`src/rtl/muldiv_unit_pkg.sv`:
```
// Shared defines for the multiply/divide unit: word width, ALU operand
// selects, M-extension op encodings (funct3) and FSM state encoding.
`ifndef WORD
`define WORD 32
`endif

package muldiv_unit_pkg;

   localparam int WORD_W = `WORD;

   localparam logic [1:0] ALU_SRC_REG = 2'd0;
   localparam logic [1:0] ALU_SRC_IMM = 2'd1;
   localparam logic [1:0] ALU_SRC_PC  = 2'd2;

   localparam logic [2:0] MULDIV_OP_MUL    = 3'b000;
   localparam logic [2:0] MULDIV_OP_MULH   = 3'b001;
   localparam logic [2:0] MULDIV_OP_MULHSU = 3'b010;
   localparam logic [2:0] MULDIV_OP_MULHU  = 3'b011;
   localparam logic [2:0] MULDIV_OP_DIV    = 3'b100;
   localparam logic [2:0] MULDIV_OP_DIVU   = 3'b101;
   localparam logic [2:0] MULDIV_OP_REM    = 3'b110;
   localparam logic [2:0] MULDIV_OP_REMU   = 3'b111;

   localparam logic [1:0] ST_IDLE = 2'd0;
   localparam logic [1:0] ST_BUSY = 2'd1;
   localparam logic [1:0] ST_DONE = 2'd2;

   // rs1 is read as signed for MULH, MULHSU, DIV, REM
   function automatic logic src1_signed(input logic [2:0] op);
      return (op == MULDIV_OP_MULH)   ||
             (op == MULDIV_OP_MULHSU) ||
             (op == MULDIV_OP_DIV)    ||
             (op == MULDIV_OP_REM);
   endfunction

   // rs2 is read as signed for MULH, DIV, REM
   function automatic logic src2_signed(input logic [2:0] op);
      return (op == MULDIV_OP_MULH) ||
             (op == MULDIV_OP_DIV)  ||
             (op == MULDIV_OP_REM);
   endfunction

endpackage

```
`src/rtl/muldiv_unit_if.sv`:
```
// Request/response bundle of the multiply/divide unit.
// master: issuing stage; slave: muldiv_unit.
interface muldiv_unit_if #(
   parameter int WIDTH = `WORD
);
   logic             in_valid;
   logic             in_ready;
   logic [2:0]       op;
   logic [WIDTH-1:0] src1;
   logic [WIDTH-1:0] src2;
   logic             flush;
   logic             out_valid;
   logic             out_ready;
   logic [WIDTH-1:0] result;

   modport master (
      output in_valid, op, src1, src2, flush, out_ready,
      input  in_ready, out_valid, result
   );

   modport slave (
      input  in_valid, op, src1, src2, flush, out_ready,
      output in_ready, out_valid, result
   );
endinterface

```
`src/rtl/muldiv_signfix.sv`:
```
// Combinational sign handling: operand magnitudes at issue, and final
// sign / divide-by-zero correction of the raw iteration result.
// Ports: op/src1/src2 -> mag1/mag2; op_q/src1_q/src2_q/hi/lo -> fixed.
module muldiv_signfix
   import muldiv_unit_pkg::*;
#(
   parameter int WIDTH = `WORD
) (
   input  logic [2:0]       op,
   input  logic [WIDTH-1:0] src1,
   input  logic [WIDTH-1:0] src2,
   output logic [WIDTH-1:0] mag1,
   output logic [WIDTH-1:0] mag2,
   input  logic [2:0]       op_q,
   input  logic [WIDTH-1:0] src1_q,
   input  logic [WIDTH-1:0] src2_q,
   input  logic [WIDTH-1:0] hi,
   input  logic [WIDTH-1:0] lo,
   output logic [WIDTH-1:0] fixed
);
   logic n1, n2, n1_q, n2_q, neg_p, div0;
   logic [2*WIDTH-1:0] prod, prod_s;
   logic [WIDTH-1:0] quo_s, rem_s;

   assign n1   = src1_signed(op) & src1[WIDTH-1];
   assign n2   = src2_signed(op) & src2[WIDTH-1];
   assign mag1 = n1 ? -src1 : src1;
   assign mag2 = n2 ? -src2 : src2;

   assign n1_q  = src1_signed(op_q) & src1_q[WIDTH-1];
   assign n2_q  = src2_signed(op_q) & src2_q[WIDTH-1];
   assign neg_p = n1_q ^ n2_q;
   assign div0  = (src2_q == '0);

   // negating zero yields zero, so a zero result never turns negative
   always_comb begin
      prod   = {hi, lo};
      prod_s = neg_p ? -prod : prod;
      quo_s  = neg_p ? -lo : lo;
      rem_s  = n1_q ? -hi : hi;
      fixed  = '0;
      case (op_q)
         MULDIV_OP_MUL:    fixed = prod_s[WIDTH-1:0];
         MULDIV_OP_MULH,
         MULDIV_OP_MULHSU,
         MULDIV_OP_MULHU:  fixed = prod_s[2*WIDTH-1:WIDTH];
         MULDIV_OP_DIV,
         MULDIV_OP_DIVU:   fixed = div0 ? '1 : quo_s;
         MULDIV_OP_REM,
         MULDIV_OP_REMU:   fixed = div0 ? src1_q : rem_s;
         default:          fixed = '0;
      endcase
   end
endmodule

```
`src/rtl/muldiv_unit.sv`:
```
// Iterative RV32M multiply/divide unit, one radix-2 step per cycle.
// Ports: clk, reset (sync, active-high), bus (muldiv_unit_if.slave).
module muldiv_unit
   import muldiv_unit_pkg::*;
#(
   parameter int WIDTH = `WORD
) (
   input  logic          clk,
   input  logic          reset,
   muldiv_unit_if.slave  bus
);
   localparam logic [5:0] LAST = 6'(WIDTH);

   logic [1:0]       state;
   logic [5:0]       cnt;
   logic [2:0]       op_q;
   logic [WIDTH-1:0] src1_q, src2_q;
   logic [WIDTH-1:0] opnd_q;
   logic [WIDTH-1:0] hi, lo, hi_n, lo_n;
   logic [WIDTH-1:0] result_q;
   logic [WIDTH-1:0] mag1, mag2, fixed;
   logic [WIDTH:0]   sum;
   logic [WIDTH+1:0] shl, diff;

   assign bus.in_ready  = (state == ST_IDLE);
   assign bus.out_valid = (state == ST_DONE);
   assign bus.result    = result_q;

   muldiv_signfix #(.WIDTH(WIDTH)) u_signfix (
      .op     (bus.op),
      .src1   (bus.src1),
      .src2   (bus.src2),
      .mag1   (mag1),
      .mag2   (mag2),
      .op_q   (op_q),
      .src1_q (src1_q),
      .src2_q (src2_q),
      .hi     (hi),
      .lo     (lo),
      .fixed  (fixed)
   );

   // hi:lo is the product for multiply, remainder:quotient for divide.
   // opnd_q is the multiplicand or the divisor.
   always_comb begin
      sum  = {1'b0, hi} + (lo[0] ? {1'b0, opnd_q} : '0);
      shl  = {1'b0, hi, lo[WIDTH-1]};
      diff = shl - {2'b0, opnd_q};
      hi_n = sum[WIDTH:1];
      lo_n = {sum[0], lo[WIDTH-1:1]};
      if (op_q[2]) begin
         if (!diff[WIDTH+1]) begin
            hi_n = diff[WIDTH-1:0];
            lo_n = {lo[WIDTH-2:0], 1'b1};
         end else begin
            hi_n = shl[WIDTH-1:0];
            lo_n = {lo[WIDTH-2:0], 1'b0};
         end
      end
   end

   always_ff @(posedge clk) begin
      if (reset) begin
         state    <= ST_IDLE;
         cnt      <= '0;
         result_q <= '0;
      end else if (bus.flush) begin
         state <= ST_IDLE;
      end else begin
         case (state)
            ST_IDLE: begin
               if (bus.in_valid) begin
                  state  <= ST_BUSY;
                  cnt    <= '0;
                  op_q   <= bus.op;
                  src1_q <= bus.src1;
                  src2_q <= bus.src2;
                  hi     <= '0;
                  lo     <= bus.op[2] ? mag1 : mag2;
                  opnd_q <= bus.op[2] ? mag2 : mag1;
               end
            end
            ST_BUSY: begin
               // one extra cycle after the last step for the fixup
               if (cnt == LAST) begin
                  result_q <= fixed;
                  state    <= ST_DONE;
               end else begin
                  hi  <= hi_n;
                  lo  <= lo_n;
                  cnt <= cnt + 6'd1;
               end
            end
            ST_DONE: begin
               if (bus.out_ready) state <= ST_IDLE;
            end
            default: state <= ST_IDLE;
         endcase
      end
   end
endmodule

```
`src/flat_wrapper.sv`:
```
// flat-port wrapper written by rule: the top's interface ports become plain ports
module muldiv_unit_flat import muldiv_unit_pkg::*;
#(
   parameter int WIDTH = `WORD
)
  (clk, reset, bus_in_valid, bus_op, bus_src1, bus_src2, bus_flush, bus_out_ready, bus_in_ready, bus_out_valid, bus_result);
  muldiv_unit_if #(.WIDTH(WIDTH)) bus_i ();
  input  logic clk;
  input  logic reset;
  input wire logic [$bits(bus_i.in_valid)-1:0] bus_in_valid;
  input wire logic [$bits(bus_i.op)-1:0] bus_op;
  input wire logic [$bits(bus_i.src1)-1:0] bus_src1;
  input wire logic [$bits(bus_i.src2)-1:0] bus_src2;
  input wire logic [$bits(bus_i.flush)-1:0] bus_flush;
  input wire logic [$bits(bus_i.out_ready)-1:0] bus_out_ready;
  output wire logic [$bits(bus_i.in_ready)-1:0] bus_in_ready;
  output wire logic [$bits(bus_i.out_valid)-1:0] bus_out_valid;
  output wire logic [$bits(bus_i.result)-1:0] bus_result;
  assign bus_i.in_valid = bus_in_valid;
  assign bus_i.op = bus_op;
  assign bus_i.src1 = bus_src1;
  assign bus_i.src2 = bus_src2;
  assign bus_i.flush = bus_flush;
  assign bus_i.out_ready = bus_out_ready;
  assign bus_in_ready = bus_i.in_ready;
  assign bus_out_valid = bus_i.out_valid;
  assign bus_result = bus_i.result;
  muldiv_unit #(.WIDTH(WIDTH)) u_core (.clk(clk), .reset(reset), .bus(bus_i));
endmodule
```
`config.mk`:
```
export PLATFORM = ihp-sg13g2
export DESIGN_NAME = muldiv_unit_flat
export DESIGN_NICKNAME = d
export VERILOG_FILES = /design/src/rtl/muldiv_unit_pkg.sv /design/src/rtl/muldiv_unit_if.sv /design/src/rtl/muldiv_signfix.sv /design/src/rtl/muldiv_unit.sv /design/src/flat_wrapper.sv
export SDC_FILE = /design/constraint.sdc
export NUM_CORES = 1
export LEC_CHECK = 0
export ABC_AREA = 1
export BUFFER_PORTS_ARGS = -buffer_cell sg13g2_buf_2
export CAP_MARGIN = 10
export CORE_MARGIN = 30
export CORE_UTILIZATION = 55
export CTS_CLUSTER_DIAMETER = 50
export DETAILED_ROUTE_END_ITERATION = 10
export PLACE_DENSITY = 0.73
export SYNTH_ARGS = -nofsm -noshare
export SYNTH_HDL_FRONTEND = slang
export SYNTH_SLANG_ARGS = --single-unit
export TNS_END_PERCENT = 30
```
`constraint.sdc`:
```
create_clock -name clk -period 3.18 [get_ports clk]
set_input_delay 0.159 -clock clk [delete_from_list [all_inputs] [get_ports clk]]
set_output_delay 0.159 -clock clk [all_outputs]
set_load 0.05 [all_outputs]
```
`ihp-sg13g2_excerpts/config.mk`:
```
# From ihp-sg13g2/config.mk (excerpt)
# A value set with ?= is a default, which the design's own settings replace.
export DONT_USE_CELLS += \
sg13g2_lgcp_1 \
sg13g2_sighold \
sg13g2_slgcp_1 \
sg13g2_dfrbp_2
export IO_PLACER_V ?= Metal2
export IO_PLACER_H ?= Metal3
export CORE_MARGIN ?= 17.5
export PLACE_DENSITY ?= 0.65
export MIN_ROUTING_LAYER    ?= Metal2
export MAX_ROUTING_LAYER    ?= Metal5
```
`ihp-sg13g2_excerpts/tech.lef`:
```
# From ihp-sg13g2/lef/sg13g2_tech.lef (excerpt)
LAYER Metal1
  TYPE ROUTING ;
  DIRECTION HORIZONTAL ;
  PITCH 0.42 ;
  WIDTH 0.16 ;
END Metal1
LAYER Metal2
  TYPE ROUTING ;
  DIRECTION VERTICAL ;
  PITCH 0.48 ;
  WIDTH 0.20 ;
END Metal2
LAYER Metal3
  TYPE ROUTING ;
  DIRECTION HORIZONTAL ;
  PITCH 0.42 ;
  WIDTH 0.20 ;
END Metal3
LAYER Metal4
  TYPE ROUTING ;
  DIRECTION VERTICAL ;
  PITCH 0.48 ;
  WIDTH 0.20 ;
END Metal4
LAYER Metal5
  TYPE ROUTING ;
  DIRECTION HORIZONTAL ;
  PITCH 0.42 ;
  WIDTH 0.20 ;
END Metal5
# From ihp-sg13g2/lef/sg13g2_stdcell.lef (excerpt)
SITE CoreSite
  CLASS CORE ;
  SIZE 0.48 BY 3.78 ;
END CoreSite
```
`ihp-sg13g2_excerpts/setRC.tcl`:
```
# From ihp-sg13g2/setRC.tcl (excerpt)
# Resistance in kohm and capacitance in pF, per um of wire. Final timing uses extracted values instead.
set_layer_rc -layer Metal2 -resistance 2.53519E-03 -capacitance 1.69121E-04
set_layer_rc -layer Metal3 -resistance 1.54329E-03 -capacitance 1.82832E-04
set_layer_rc -layer Metal4 -resistance 6.31424E-04 -capacitance 1.66454E-04
set_layer_rc -layer Metal5 -resistance 6.84051E-04 -capacitance 8.57431E-05
set_wire_rc -signal -resistance 2.07259E-03 -capacitance 1.73072E-04
set_wire_rc -clock -resistance 2.48603E-03 -capacitance 1.44812E-04
```
`ihp-sg13g2_excerpts/cells.lib`:
```
/* Parts of the Liberty data used for synthesis and timing (excerpt, values as in the source).
   Cells: for some kinds of gate, the type with the most total area after synthesis (run 1). It also
   covers part of the worst setup path after synthesis (run 1). Delay tables are given for some arcs
   of that path, cut to the rows and columns near its slews and loads. Further tables are examples,
   with their first few index points only. Other cells, attributes and tables are omitted. */
/* ihp-sg13g2/lib/sg13g2_stdcell_typ_1p20V_25C.lib */
library (sg13g2_stdcell_typ_1p20V_25C) {
  delay_model : table_lookup;
  capacitive_load_unit (1,pf);
  leakage_power_unit : "1pW";
  time_unit : "1ns";
  voltage_unit : "1V";
  input_threshold_pct_fall : 50;
  input_threshold_pct_rise : 50;
  nom_temperature : 25;
  nom_voltage : 1.2;
  output_threshold_pct_fall : 50;
  output_threshold_pct_rise : 50;
  slew_lower_threshold_pct_fall : 20;
  slew_lower_threshold_pct_rise : 20;
  slew_upper_threshold_pct_fall : 80;
  slew_upper_threshold_pct_rise : 80;
  operating_conditions (sg13g2_stdcell_typ_1p20V_25C) {
    process : 1;
    temperature : 25;
    voltage : 1.2;
  }
  lu_table_template (TIMING_DELAY_7x7ds1) {
    variable_1 : input_net_transition;
    variable_2 : total_output_net_capacitance;
  }
  power_lut_template (passive_POWER_7x1ds1) {
    variable_1 : input_transition_time;
  }
  cell (sg13g2_a21oi_1) {
    area : 9.072;
    cell_leakage_power : 114.477;
    pin (Y) {
      direction : "output";
      function : "!((A1*A2)+B1)";
    }
    pin (A1) {
      direction : "input";
      capacitance : 0.00301392;
    }
    pin (A2) {
      direction : "input";
      capacitance : 0.00304949;
    }
    pin (B1) {
      direction : "input";
      capacitance : 0.00287829;
    }
  }
  cell (sg13g2_a21oi_2) {
    area : 14.5152;
    pin (Y) {
      direction : "output";
      function : "!((A1*A2)+B1)";
      timing () {
        related_pin : "A1";
        timing_sense : negative_unate;
        timing_type : combinational;
        cell_rise (TIMING_DELAY_7x7ds1) {
          index_1 ("0.0186, 0.0966");
          index_2 ("0.001, 0.0468");
          values ( \
            "0.0426892, 0.17852", \
            "0.0672979, 0.210893" \
          );
        }
      }
    }
    pin (A1) {
      direction : "input";
      capacitance : 0.00581304;
    }
    pin (A2) {
      direction : "input";
      capacitance : 0.00608028;
    }
    pin (B1) {
      direction : "input";
      capacitance : 0.00564011;
    }
  }
  cell (sg13g2_buf_8) {
    area : 23.5872;
    pin (X) {
      direction : "output";
      function : "A";
      timing () {
        related_pin : "A";
        timing_sense : positive_unate;
        timing_type : combinational;
        cell_rise (TIMING_DELAY_7x7ds1) {
          index_1 ("0.0186, 0.0966");
          index_2 ("0.001, 0.1872, 0.312");
          values ( \
            "0.0558704, 0.128711, 0.172578", \
            "0.0936785, 0.167695, 0.211413" \
          );
        }
      }
    }
    pin (A) {
      direction : "input";
      capacitance : 0.00856578;
    }
  }
  cell (sg13g2_dfrbpq_1) {
    area : 48.9888;
    cell_leakage_power : 510.516;
    pin (Q) {
      direction : "output";
      function : "IQ";
      timing () {
        related_pin : "CLK";
        timing_sense : non_unate;
        timing_type : rising_edge;
        cell_fall (TIMING_DELAY_7x7ds1) {
          index_1 ("0.0186, 0.0966");
          index_2 ("0.001, 0.0234");
          values ( \
            "0.154285, 0.209118", \
            "0.191894, 0.246853" \
          );
        }
      }
    }
    pin (CLK) {
      direction : "input";
      capacitance : 0.00276968;
      internal_power () {
        rise_power (passive_POWER_7x1ds1) {
          index_1 ("0.0186, 0.0966, 0.174");
          values ( \
            "0.0110468, 0.0106605, 0.0106869" \
          );
        }
      }
    }
    pin (D) {
      direction : "input";
      capacitance : 0.00141962;
    }
    pin (RESET_B) {
      direction : "input";
      capacitance : 0.00508666;
    }
    ff (IQ,IQN) {
      clear : "RESET_B'";
      clocked_on : "CLK";
      next_state : "D";
    }
  }
  cell (sg13g2_nand2_1) {
    area : 7.2576;
    cell_leakage_power : 81.2456;
    pin (Y) {
      direction : "output";
      function : "!(A*B)";
    }
    pin (A) {
      direction : "input";
      capacitance : 0.00288593;
    }
    pin (B) {
      direction : "input";
      capacitance : 0.00297812;
    }
  }
  cell (sg13g2_nand2_2) {
    area : 10.8864;
    pin (Y) {
      direction : "output";
      function : "!(A*B)";
      timing () {
        related_pin : "A";
        timing_sense : negative_unate;
        timing_type : combinational;
        cell_fall (TIMING_DELAY_7x7ds1) {
          index_1 ("0.0186, 0.0966, 0.174, 0.3294");
          index_2 ("0.001, 0.0468");
          values ( \
            "0.027759, 0.128487", \
            "0.0486642, 0.169885", \
            "0.0604594, 0.205843", \
            "0.0763355, 0.262417" \
          );
        }
      }
    }
    pin (A) {
      direction : "input";
      capacitance : 0.00559162;
    }
    pin (B) {
      direction : "input";
      capacitance : 0.00571313;
    }
  }
  cell (sg13g2_nor3_2) {
    area : 16.3296;
    pin (Y) {
      direction : "output";
      function : "!(A+B+C)";
      timing () {
        related_pin : "C";
        timing_sense : negative_unate;
        timing_type : combinational;
        cell_rise (TIMING_DELAY_7x7ds1) {
          index_1 ("0.0186, 0.0966");
          index_2 ("0.001, 0.0468");
          values ( \
            "0.0462979, 0.253526", \
            "0.0695274, 0.282839" \
          );
        }
      }
    }
    pin (A) {
      direction : "input";
      capacitance : 0.00575969;
    }
    pin (B) {
      direction : "input";
      capacitance : 0.0057518;
    }
    pin (C) {
      direction : "input";
      capacitance : 0.00557185;
    }
  }
  cell (sg13g2_o21ai_1) {
    area : 9.072;
    cell_leakage_power : 126.64;
    pin (Y) {
      direction : "output";
      function : "!((A1+A2)*B1)";
    }
    pin (A1) {
      direction : "input";
      capacitance : 0.00337155;
    }
    pin (A2) {
      direction : "input";
      capacitance : 0.0033406;
    }
    pin (B1) {
      direction : "input";
      capacitance : 0.00320963;
    }
  }
}
```
### Cells and area after synthesis (run 1), for the excerpt's cell types

Instances and area:

| library cell | count | total area (um^2) |
|---|---|---|
| dfrbpq_1 | 203 | 9,944.7 |
| nand2_1 | 348 | 2,525.6 |
| o21ai_1 | 272 | 2,467.6 |
| a21oi_1 | 271 | 2,458.5 |
| nand2_2 | 10 | 108.9 |
| buf_8 | 2 | 47.2 |
| a21oi_2 | 3 | 43.5 |
| nor3_2 | 1 | 16.3 |
| types not in the excerpt (23) | 1,352 | 11,964.9 |
| total | 2,462 | 29,577.3 |

### Worst setup path after synthesis (run 1), arc by arc

Ideal clock, no wire load.

| launch | value |
|---|---|
| kind | register to register |
| launch clock arrival | 0.0000 ns |

Arc by arc:

| library cell | timing arc | edges | input transition (ns) | fanout | output load (pF) | cell delay (ns) |
|---|---|---|---|---|---|---|
| dfrbpq_1 | CLK to Q | rise to fall | 0.0000 | 1 | 0.0084 | 0.1635 |
| buf_8 | A to X | fall to fall | 0.0358 | 3 | 0.0109 | 0.0747 |
| nor2_2 | A to Y | fall to rise | 0.0204 | 3 | 0.0088 | 0.0634 |
| nand3_1 | A to Y | rise to fall | 0.0584 | 3 | 0.0111 | 0.1209 |
| nor2_2 | B to Y | fall to rise | 0.1182 | 2 | 0.0087 | 0.0843 |
| nand2_2 | A to Y | rise to fall | 0.0702 | 3 | 0.0113 | 0.0673 |
| nor2_2 | B to Y | fall to rise | 0.0541 | 4 | 0.0116 | 0.0754 |
| nand3_1 | A to Y | rise to fall | 0.0705 | 1 | 0.0036 | 0.0772 |
| buf_4 | A to X | fall to fall | 0.0627 | 4 | 0.0108 | 0.0905 |
| nand3b_1 | A_N to Y | fall to fall | 0.0250 | 3 | 0.0110 | 0.1406 |
| nor2_2 | B to Y | fall to rise | 0.1200 | 3 | 0.0116 | 0.0959 |
| nand2_2 | A to Y | rise to fall | 0.0812 | 2 | 0.0083 | 0.0632 |
| [19 not listed] | -- | -- | -- | -- | -- | -- |
| nand3_1 | A to Y | rise to fall | 0.0680 | 3 | 0.0110 | 0.1244 |
| nor2_2 | B to Y | fall to rise | 0.1191 | 4 | 0.0146 | 0.1075 |
| nand2_2 | A to Y | rise to fall | 0.0924 | 1 | 0.0055 | 0.0592 |
| nor2_2 | B to Y | fall to rise | 0.0423 | 1 | 0.0087 | 0.0622 |
| buf_8 | A to X | rise to rise | 0.0575 | 9 | 0.0261 | 0.0846 |
| nand4_1 | A to Y | rise to fall | 0.0282 | 1 | 0.0036 | 0.0808 |
| buf_4 | A to X | fall to fall | 0.0819 | 4 | 0.0144 | 0.1022 |
| nor3_2 | C to Y | fall to rise | 0.0282 | 5 | 0.0228 | 0.1483 |
| nand2_2 | A to Y | rise to fall | 0.1794 | 2 | 0.0059 | 0.0767 |
| nand3_1 | A to Y | fall to rise | 0.0582 | 1 | 0.0031 | 0.0446 |
| nand3b_1 | C to Y | rise to fall | 0.0402 | 1 | 0.0059 | 0.0970 |
| a21oi_2 | A1 to Y | fall to rise | 0.0802 | 1 | 0.0014 | 0.0634 |

| end of the path | value |
|---|---|
| arrival | 3.2991 ns |
| required time | 3.0572 ns |
| setup slack | -0.2420 ns |

==> run_results.csv, run 1 <==
group,metric,value,unit
status,status,"finished, violations left",
status,failed_checks,"setup timing",
timing,timing.final.ws_setup,-0.594,ns
global_route,grt_antenna_before_repair,0,
job,drv.max_cap_violation_count,0,
logic_synthesis,number_of_flip_flops_and_latches_in_the_synthesized_netlist,203,
layout,area.sequential,9950,sq um
routing,remaining_drc_errors,0,
clock_tree,cts-buffers-inserted,47,
routing,initialDrtViolationCount,1597,
floorplanning,num_io_pins,106,
logic_synthesis,yosysWarningCount,1,
floorplanning,row_count,61,
layout,filler_cell_count_in_the_final_layout,2664,
min_path,hold_path_end,"u_core.state[1]",
clock_tree,htree_num_levels,3,
min_path,worstHoldPathType,"in2reg",
clock_tree,cts_tree,"done",
placed_design,port_buffers,105,
global_route,grt_pass1_vias,18379,
timing,hold_violations,0,
routing,metal2Wirelength,37.0,mm
layout,post_route_cells_drive_above_1_share,9.99,%
floorplanning,tap_cells,0,
timing,timing.slew.headroom,81.0,%
timing,period_minus_slack,3.77,ns
timing,transition_time_at_the_pin_with_the_least_slew_margin,0.476,ns
layout,multi_input_area,17000,sq um
worst_setup_path,critPathSlowestCell,"sg13g2_dfrbpq_2",
floorplanning,chipWidth,292,um
logic_synthesis,syn-instance-count,2462,
timing,final_max_slew_viol_count,0,
power_and_ir_drop,power.share.combinational,28.1,%
power_and_ir_drop,power.static_leakage,1230,nW
layout,finalNetCount,3170,
floorplanning,die-area,85200,sq um
routing,route.vias.total,19411,
worst_setup_path,critPathCaptureType,"flop",
min_path,holdCritStartpoint,"bus_flush",
worst_setup_path,reg2reg_from,"u_core.lo[0]",
layout,mostFrequentLayoutCells,"sg13g2_buf_1, sg13g2_nand2_1, sg13g2_o21ai_1, sg13g2_inv_1, sg13g2_nor2_1",
placed_design,dp.cells,2888,
routing,drt.antenna.violating_nets,0,
global_route,grt_max_degree,9,
clock_tree,clock_path_buffers,3,
timing,max_clock_freq,265,MHz
clock_tree,clock_latency,0.31,ns
timing,final_period_util,119,%
worst_setup_path,cp_common_cell,"sg13g2_nor2_2",
power_and_ir_drop,power_density_relative_to_cell_area,288,nW/um^2
worst_setup_path,worst-endpoint-arrival,3.95,ns
logic_synthesis,post_synth_num_cell_types,31,
logic_synthesis,synth_ff_type,"sg13g2_dfrbpq_1",
worst_setup_path,critPathLaunchType,"flop",
logic_synthesis,synth_seq_area_share,33.6,%
layout,mostFrequentLayoutCell,"sg13g2_buf_1",
routing,wl_metal4,8.05,mm
worst_setup_path,critPathRequiredTime,3.36,ns
worst_setup_path,timing.setup.critical_path_class,"reg2reg",
clock_tree,clock_tree.root_cell,"sg13g2_buf_8",
floorplanning,core_area,53300,sq um
routing,dr_wl_metal3,38.0,mm
power_and_ir_drop,swShare,30.0,%
clock_tree,clkSlewWorstSetupHoldPaths,0.03,ns
logic_synthesis,synth_area,29600,sq um
timing,pins_over_their_fanout_limit,0,
power_and_ir_drop,switching_power,3.22,mW
placed_design,gpl.final_weighted_congestion,0.527,
routing,wl_per_cell,26.7,um
timing,rsz0062_at_grt,"true",
floorplanning,initial_core_util,55.4,%
timing,summed_negative_setup_slack_over_all_endpoints,-16.97,ns
global_route,grt-ovfl-total,0,
power_and_ir_drop,overall_power_of_the_completed_layout,10.7,mW
worst_setup_path,r2r_end,"u_core.bus.result[10]",
floorplanning,fp.dieH,292,um
power_and_ir_drop,share_clk_of_total_power,32.6,%
routing,postRouteWirelength,83.4,mm
global_route,first_pass_grt_wire_length,126,mm
power_and_ir_drop,p_int,7.50,mW
layout,stdcell_count,3124,
worst_setup_path,worstPathMaxFanout,4,
layout,layout-area-overhead-vs-synth,25.7,%
routing,drtPass1Iterations,5,
timing,setup-violations-final,53,
worst_setup_path,r2r.worst_path.cells,44,
power_and_ir_drop,p_seq_share,39.3,%
worst_setup_path,timing.critical_path.slowest_cell_delay,0.19,ns
min_path,hold_depth,4,
routing,vias_per_cell,6.21,
global_route,grt.total_usage,12.5,%
layout,diodes,0,
placed_design,place_hpwl,64.9,mm
logic_synthesis,average_cell_area_after_synthesis,12.0,sq um
worst_setup_path,rrSetupSlack,-0.59,ns
timing,finClkSkew,0.0109,ns
clock_tree,clock_sinks,203,
power_and_ir_drop,irDropWorstVdd,12000,uV
## cell type report
| cell class | instances | area share, % |
|---|---|---|
| Sequential cell | 203 | 26.8 |
| Multi-Input combinational cell | 1798 | 45.7 |
| Clock inverter | 14 | 0.327 |
| Inverter | 265 | 3.92 |
| Tie cell | 203 | 3.96 |
| Timing Repair Buffer | 580 | 12.7 |
| Clock buffer | 61 | 6.56 |
## what timing repair did
action	CTS	global route
resized for setup	13	75
endpoints found under the setup margin	33	74
setup buffers	159	28
hold endpoints to repair	2	0
pin swaps	6	31
hold buffers	1	0
## how the worst max path moves through the flow
stage	startpoint	to	slack (ns)	cells after the start
6_report	u_core.lo[0]	u_core.bus.result[10]	-0.59	44
5_1_grt	u_core.lo[1]	u_core.bus.result[27]	-0.83	42
4_1_cts	u_core.lo[0]	u_core.bus.result[31]	-0.08	40
3_5_place_dp	u_core.lo[0]	u_core.hi[28]	-0.19	36
3_3_place_gp	u_core.lo[0]	u_core.hi[28]	-0.04	34
2_1_floorplan	u_core.lo[0]	u_core.bus.result[19]	-0.24	42
## through the flow
step | worst slack (ns) | hold slack (ns) | utilization (%) | cell area [sq um]
after detailed placement | -0.188 | 0.286 | 61.8 | 33000
after global placement | -0.0407 | 0.281 | 61.8 | 33000
after floorplan | -0.242 | 0.266 | - | 31100
after CTS | -0.0808 | 0.0190 | 68.9 | 36800
after global routing | -0.828 | 0.0104 | 69.7 | 37200
final | -0.594 | 0.0519 | 69.7 | 37200
## routing by layer
metal   up-vias  global-route usage (%)  part of all wire (%)
Metal3     1166                    20.7                    46
Metal1     9414                       -                     -
Metal4       46                    1.22                   9.7
Metal5        -                       0                  0.43
Metal2     8785                    29.2                    44
## kinds of logic (layout without fill, tap and decap cells)
kind of cell           count (synthesis)  after routing  share of synthesized area, %
other                                  1            203                        0.0245
flip-flops                           203            203                          33.6
buffers and inverters                460            920                          9.93
AND/OR/NAND/NOR                      995            995                          27.8
multiplexers                          26             26                          1.59
AO/OA/AOI/OAI                        651            651                          20.9
XOR/XNOR                             126            126                          6.18
## registers in the layout, indices dropped and copies added (netlist names)
| register | cells |
|---|---|
| u_core.opnd_q | 32 |
| u_core.src2_q | 32 |
| u_core.state | 2 |
| u_core.bus.result | 32 |
| u_core.cnt | 6 |
| u_core.op_q | 3 |
| u_core.src1_q | 32 |
| u_core.lo | 32 |
| u_core.hi | 32 |
## cell usage after synthesis, types with 10 or more instances
| cell | number | share of area, % |
|---|---|---|
| sg13g2_nand2_1 | 348 | 8.5 |
| sg13g2_nand3b_1 | 27 | 1.2 |
| sg13g2_xnor2_1 | 114 | 5.6 |
| sg13g2_xor2_1 | 12 | 0.59 |
| sg13g2_a21o_1 | 18 | 0.77 |
| sg13g2_o21ai_1 | 272 | 8.3 |
| sg13g2_nand2b_1 | 43 | 1.3 |
| sg13g2_nor4_1 | 22 | 0.81 |
| sg13g2_nor2b_1 | 37 | 1.1 |
| sg13g2_inv_1 | 257 | 4.7 |
| sg13g2_nor2_1 | 241 | 5.9 |
| sg13g2_nor2_2 | 16 | 0.59 |
| sg13g2_a221oi_1 | 10 | 0.49 |
| sg13g2_nand4_1 | 13 | 0.48 |
| sg13g2_a21oi_1 | 271 | 8.3 |
| sg13g2_nand2_2 | 10 | 0.37 |
| sg13g2_nor3_1 | 95 | 2.9 |
| sg13g2_dfrbpq_1 | 203 | 34 |
| sg13g2_a22oi_1 | 77 | 2.8 |
| sg13g2_buf_1 | 185 | 4.5 |
| sg13g2_nand3_1 | 128 | 3.9 |
| sg13g2_mux2_1 | 26 | 1.6 |
| sg13g2_and3_1 | 10 | 0.43 |
## critical path: cells and delay by family (launching register included)
kind,cells,cell delay [ns]
buffers and inverters,12,0.81
flip-flops,1,0.19
AO/OA/AOI/OAI,2,0.15
AND/OR/NAND/NOR,30,2.51
## power by group through the flow
stage | clock network, mW | logic, mW | registers (mW)
6_report | 3.50 | 3.01 | 4.22
4_1_cts | 3.50 | 2.78 | 4.21
2_1_floorplan | 0 | 2.05 | 4.02
3_3_place_gp | 0 | 2.67 | 4.22
3_5_place_dp | 0 | 2.74 | 4.23
5_1_grt | 3.61 | 3.28 | 4.25
(Power assumes the default switching activity.)
==> run 2: changes to the inputs <==
Settings changed: CORE_UTILIZATION 55 to 57, PLACE_DENSITY 0.73 to 0.76.
==> run_results.csv, run 2 (synthesis gave the netlist of run 1 again) <==
group,metric,value,unit
clock_tree,cts_tree,"done",
layout,layout-area-overhead-vs-synth,23.9,%
placed_design,dpl-instance-area,32900,sq um
routing,postRouteWirelength,86.2,mm
layout,post-route-util,71.0,%
global_route,first_pass_grt_wire_length,128,mm
global_route,grt_antenna_before_repair,0,
routing,route.vias.total,19724,
clock_tree,clock_path_buffers,3,
floorplanning,fp.dieH,288,um
layout,diodes,0,
timing,timing.final.ws_setup,-0.733,ns
placed_design,port_buffers,105,
routing,wl_per_cell,27.7,um
layout,mostFrequentLayoutCells,"sg13g2_buf_1, sg13g2_nand2_1, sg13g2_o21ai_1, sg13g2_inv_1, sg13g2_a21oi_1",
timing,pins_over_their_fanout_limit,0,
worst_setup_path,critPathSlowestCell,"sg13g2_dfrbpq_2",
power_and_ir_drop,switching_power,3.22,mW
placed_design,dp.cells,2881,
timing,final_max_slew_viol_count,0,
power_and_ir_drop,power.static_leakage,1150,nW
timing,setup-violations-final,58,
worst_setup_path,r2r.worst_path.cells,42,
global_route,grt-ovfl-total,0,
placed_design,place_hpwl,64.1,mm
layout,finalNetCount,3156,
worst_setup_path,critPathCaptureType,"flop",
floorplanning,num_io_pins,106,
status,failed_checks,"setup timing",
routing,initialDrtViolationCount,1744,
routing,drtPass1Iterations,5,
worst_setup_path,cp_common_cell,"sg13g2_nor2_2",
global_route,grt_pass1_vias,18403,
timing,summed_negative_setup_slack_over_all_endpoints,-21.27,ns
clock_tree,clkSlewWorstSetupHoldPaths,0.03,ns
floorplanning,die-area,82800,sq um
timing,hold_violations,0,
layout,mostFrequentLayoutCell,"sg13g2_buf_1",
routing,vias_per_cell,6.34,
layout,final_area,36700,sq um
job,drv.max_cap_violation_count,0,
worst_setup_path,worstPathMaxFanout,3,
power_and_ir_drop,power_density_relative_to_cell_area,288,nW/um^2
timing,rsz0062_at_grt,"true",
floorplanning,core_area,51600,sq um
clock_tree,clock_tree.root_cell,"sg13g2_buf_8",
power_and_ir_drop,power.share.combinational,27.8,%
worst_setup_path,timing.setup.critical_path_class,"reg2reg",
floorplanning,chipWidth,288,um
status,status,"finished, violations left",
power_and_ir_drop,share_clk_of_total_power,32.2,%
global_route,grt_max_degree,9,
worst_setup_path,critPathRequiredTime,3.36,ns
placed_design,gpl.final_weighted_congestion,0.547,
timing,final_period_util,123,%
worst_setup_path,critPathLaunchType,"flop",
floorplanning,tap_cells,0,
timing,timing.slew.headroom,80.1,%
worst_setup_path,timing.critical_path.slowest_cell_delay,0.20,ns
min_path,hold_depth,3,
routing,remaining_drc_errors,0,
routing,drt.antenna.violating_nets,0,
timing,transition_time_at_the_pin_with_the_least_slew_margin,0.500,ns
worst_setup_path,worst-endpoint-arrival,4.10,ns
clock_tree,htree_num_levels,3,
clock_tree,cts-buffers-inserted,48,
clock_tree,clock_latency,0.32,ns
power_and_ir_drop,p_seq_share,40.0,%
global_route,grt.total_usage,13.4,%
timing,finClkSkew,0.0138,ns
timing,period_minus_slack,3.91,ns
power_and_ir_drop,p_int,7.33,mW
timing,max_clock_freq,256,MHz
min_path,worstHoldPathType,"in2reg",
floorplanning,initial_core_util,57.3,%
clock_tree,clock_sinks,203,
power_and_ir_drop,swShare,30.5,%
layout,post_route_cells_drive_above_1_share,8.65,%
floorplanning,row_count,60,
layout,stdcell_count,3110,
worst_setup_path,rrSetupSlack,-0.73,ns
power_and_ir_drop,irDropWorstVdd,10200,uV
run 2: power by group through the flow:
stage,combinational (mW),sequential [mW],clock (mW)
finish,2.93,4.23,3.40
global route,3.20,4.26,3.49
CTS,2.76,4.21,3.37
detailed placement,2.70,4.23,0
global placement,2.63,4.22,0
floorplan,2.05,4.02,0
run 2: timing repair:
item / 4_1_cts / 5_1_grt
setup endpoints to repair: 48 / 74
pin swaps: 11 / 25
hold endpoints to repair: 2 / 0
setup buffers: 158 / 23
resized for setup: 14 / 27
hold buffers: 1 / 0
run 2: area by class of cell:
class,count,area (sq um)
Clock buffer,56,2300
Clock inverter,20,171
Fill cell,2554,14900
Inverter,265,1460
Multi-Input combinational cell,1798,16800
Sequential cell,203,9950
Tie cell,203,1470
Timing Repair Buffer,565,4490
run 2: layer usage:
layer	vias up	GRT usage, %	wire (um)
Metal5	-	0.0712	438
Metal4	62	1.55	9320
Metal3	1352	21.4	38400
Metal2	8922	31.8	38000
Metal1	9388	-	-
run 2: final timing paths:
| check | from | endpoint |
|---|---|---|
| min | bus_out_ready | u_core.state[1] |
| max | u_core.lo[1] | u_core.bus.result[27] |
| max reg2reg | u_core.lo[1] | u_core.bus.result[27] |
| min reg2reg | u_core.src2_q[26] | u_core.src2_q[26] |
run 2: critical path: cells and delay by family (launching register included):
kind            cells  cell delay (ns)
simple gates       29             2.59
compound gates      3             0.25
flops               1             0.20
buf+inv            10             0.76
run 2: per-stage QoR:
step	power, mW	hold slack [ns]	worst slack, ns
global placement	6.85	0.281	-0.0719
detailed placement	6.93	0.284	-0.165
CTS	10.3	0.0265	-0.142
global route	10.9	0.0125	-0.956
finish	10.6	0.0507	-0.733
floorplan	6.07	0.266	-0.242
==> run 3: changes to the inputs <==
Settings changed: CORE_UTILIZATION 57 to 45, HOLD_SLACK_MARGIN from default to 0.03, PLACE_DENSITY 0.76 to default.
==> run_results.csv, run 3 (synthesis gave the netlist of run 1 again) <==
group,metric,value,unit
floorplanning,row_count,67,
clock_tree,htree_num_levels,3,
clock_tree,clock_sinks,203,
layout,finalNetCount,3134,
layout,mostFrequentLayoutCells,"sg13g2_buf_1, sg13g2_nand2_1, sg13g2_o21ai_1, sg13g2_inv_1, sg13g2_a21oi_1",
global_route,grt-ovfl-total,0,
timing,pins_over_their_fanout_limit,0,
clock_tree,clock_latency,0.32,ns
floorplanning,num_io_pins,106,
worst_setup_path,cp_common_cell,"sg13g2_nor2_2",
layout,post-route-util,57.0,%
placed_design,dpl-instance-area,32800,sq um
worst_setup_path,critPathRequiredTime,3.37,ns
clock_tree,cts_tree,"done",
min_path,worstHoldPathType,"in2reg",
power_and_ir_drop,overall_power_of_the_completed_layout,10.7,mW
global_route,grt.total_usage,10.8,%
routing,vias_per_cell,6.08,
timing,summed_negative_setup_slack_over_all_endpoints,-10.57,ns
power_and_ir_drop,power_density_relative_to_cell_area,288,nW/um^2
worst_setup_path,critPathSlowestCell,"sg13g2_dfrbpq_2",
routing,postRouteWirelength,84.4,mm
status,status,"finished, violations left",
clock_tree,cts-buffers-inserted,49,
layout,mostFrequentLayoutCell,"sg13g2_buf_1",
min_path,hold_path_end,"u_core.op_q[0]",
placed_design,gpl.final_weighted_congestion,0.515,
layout,multi_input_area,17000,sq um
placed_design,dp.cells,2875,
worst_setup_path,setup.worst_path.start,"u_core.lo[0]",
routing,drt.antenna.violating_nets,0,
routing,dr_wl_metal3,39.9,mm
clock_tree,clock_tree.root_cell,"sg13g2_buf_8",
power_and_ir_drop,irDropWorstVdd,5940,uV
layout,stdcell_count,3089,
timing,max_clock_freq,279,MHz
worst_setup_path,reg2reg_from,"u_core.lo[0]",
routing,wl_per_cell,27.3,um
routing,remaining_drc_errors,0,
worst_setup_path,worstPathMaxFanout,3,
worst_setup_path,worst-endpoint-arrival,3.78,ns
layout,diodes,0,
floorplanning,tap_cells,0,
timing,final_period_util,113,%
timing,transition_time_at_the_pin_with_the_least_slew_margin,0.467,ns
layout,filler_cell_count_in_the_final_layout,3694,
status,failed_checks,"setup timing",
job,drv.max_cap_violation_count,0,
worst_setup_path,timing.critical_path.slowest_cell_delay,0.19,ns
floorplanning,core_area,64800,sq um
power_and_ir_drop,power.static_leakage,1940,nW
timing,rsz0062_at_grt,"true",
routing,metal2Wirelength,38.0,mm
floorplanning,fp.dieH,316,um
min_path,hold_depth,3,
worst_setup_path,critical_path.n_buffers_inverters,11,
worst_setup_path,critPathCaptureType,"flop",
routing,wl_metal4,6.37,mm
worst_setup_path,r2r.worst_path.cells,40,
timing,timing.slew.headroom,81.4,%
global_route,grt_max_degree,9,
timing,period_minus_slack,3.59,ns
layout,final_area,36900,sq um
floorplanning,initial_core_util,45.7,%
timing,finClkSkew,0.0102,ns
routing,drtPass1Iterations,5,
placed_design,place_hpwl,67.8,mm
layout,post_route_cells_drive_above_1_share,10.1,%
timing,hold_violations,0,
timing,timing.final.ws_setup,-0.406,ns
min_path,holdCritStartpoint,"bus_op[0]",
timing,final_max_slew_viol_count,0,
worst_setup_path,worst_path_dominant_cell_family,"simple AND/OR/NAND/NOR gates",
worst_setup_path,critPathLaunchType,"flop",
worst_setup_path,timing.setup.critical_path_class,"reg2reg",
layout,layout-area-overhead-vs-synth,24.9,%
global_route,grt_pass1_vias,17884,
routing,initialDrtViolationCount,1269,
layout,area.sequential,9950,sq um
global_route,grt_antenna_before_repair,0,
worst_setup_path,rrSetupSlack,-0.41,ns
clock_tree,clock_path_buffers,3,
floorplanning,chipWidth,316,um
floorplanning,die-area,100000,sq um
clock_tree,clkSlewWorstSetupHoldPaths,0.03,ns
timing,setup-violations-final,39,
worst_setup_path,r2r_end,"u_core.bus.result[31]",
placed_design,port_buffers,105,
global_route,first_pass_grt_wire_length,125,mm
routing,route.vias.total,18769,
run 3: worst max-delay path by stage:
stage	to	slack, ns	depth (start not counted)
floorplan	u_core.bus.result[19]	-0.24	42
global placement	u_core.lo[31]	-0.25	31
detailed placement	u_core.lo[31]	-0.23	31
CTS	u_core.bus.result[31]	-0.11	39
global route	u_core.bus.result[31]	-0.68	39
finish	u_core.bus.result[31]	-0.41	40
run 3: layer usage:
layer / part of all wire, % / GRT usage [%]
Metal2: 45 / 24.7
Metal3: 47 / 18.6
Metal4: 7.5 / 0.666
Metal5: 0.15 / 0
run 3: stage by stage:
| stage | hold slack, ns | setup WS (ns) |
|---|---|---|
| 3_5_place_dp | 0.284 | -0.235 |
| 2_1_floorplan | 0.266 | -0.242 |
| 5_1_grt | 0.0310 | -0.677 |
| 4_1_cts | 0.0300 | -0.109 |
| 3_3_place_gp | 0.281 | -0.247 |
| 6_report | 0.0725 | -0.406 |
run 3: timing repair:
item | CTS | global route
endpoints found under the hold margin | 7 | 10
endpoints found under the setup margin | 32 | 75
setup buffers | 108 | 20
resized for setup | 18 | 76
pin swaps | 4 | 24
hold buffers | 7 | 10
run 3: cell type report:
class                      count  area share [%]
tie                          203            3.99
timing repair buffer         542            12.3
clock buffer                  60            6.48
multi-input combinational   1798            46.0
sequential                   203            26.9
clock inverter                18           0.403
inverter                     265            3.97
run 3: tightest hold or removal path: stages:
cell and delay (ns):
sg13g2_buf_2 0.07, sg13g2_inv_1 0.05, sg13g2_o21ai_1 0.07
run 3: power by group:
part	switching (mW)	internal, mW
clock network	1.04	2.42
logic	1.90	1.09
registers	0.282	3.92
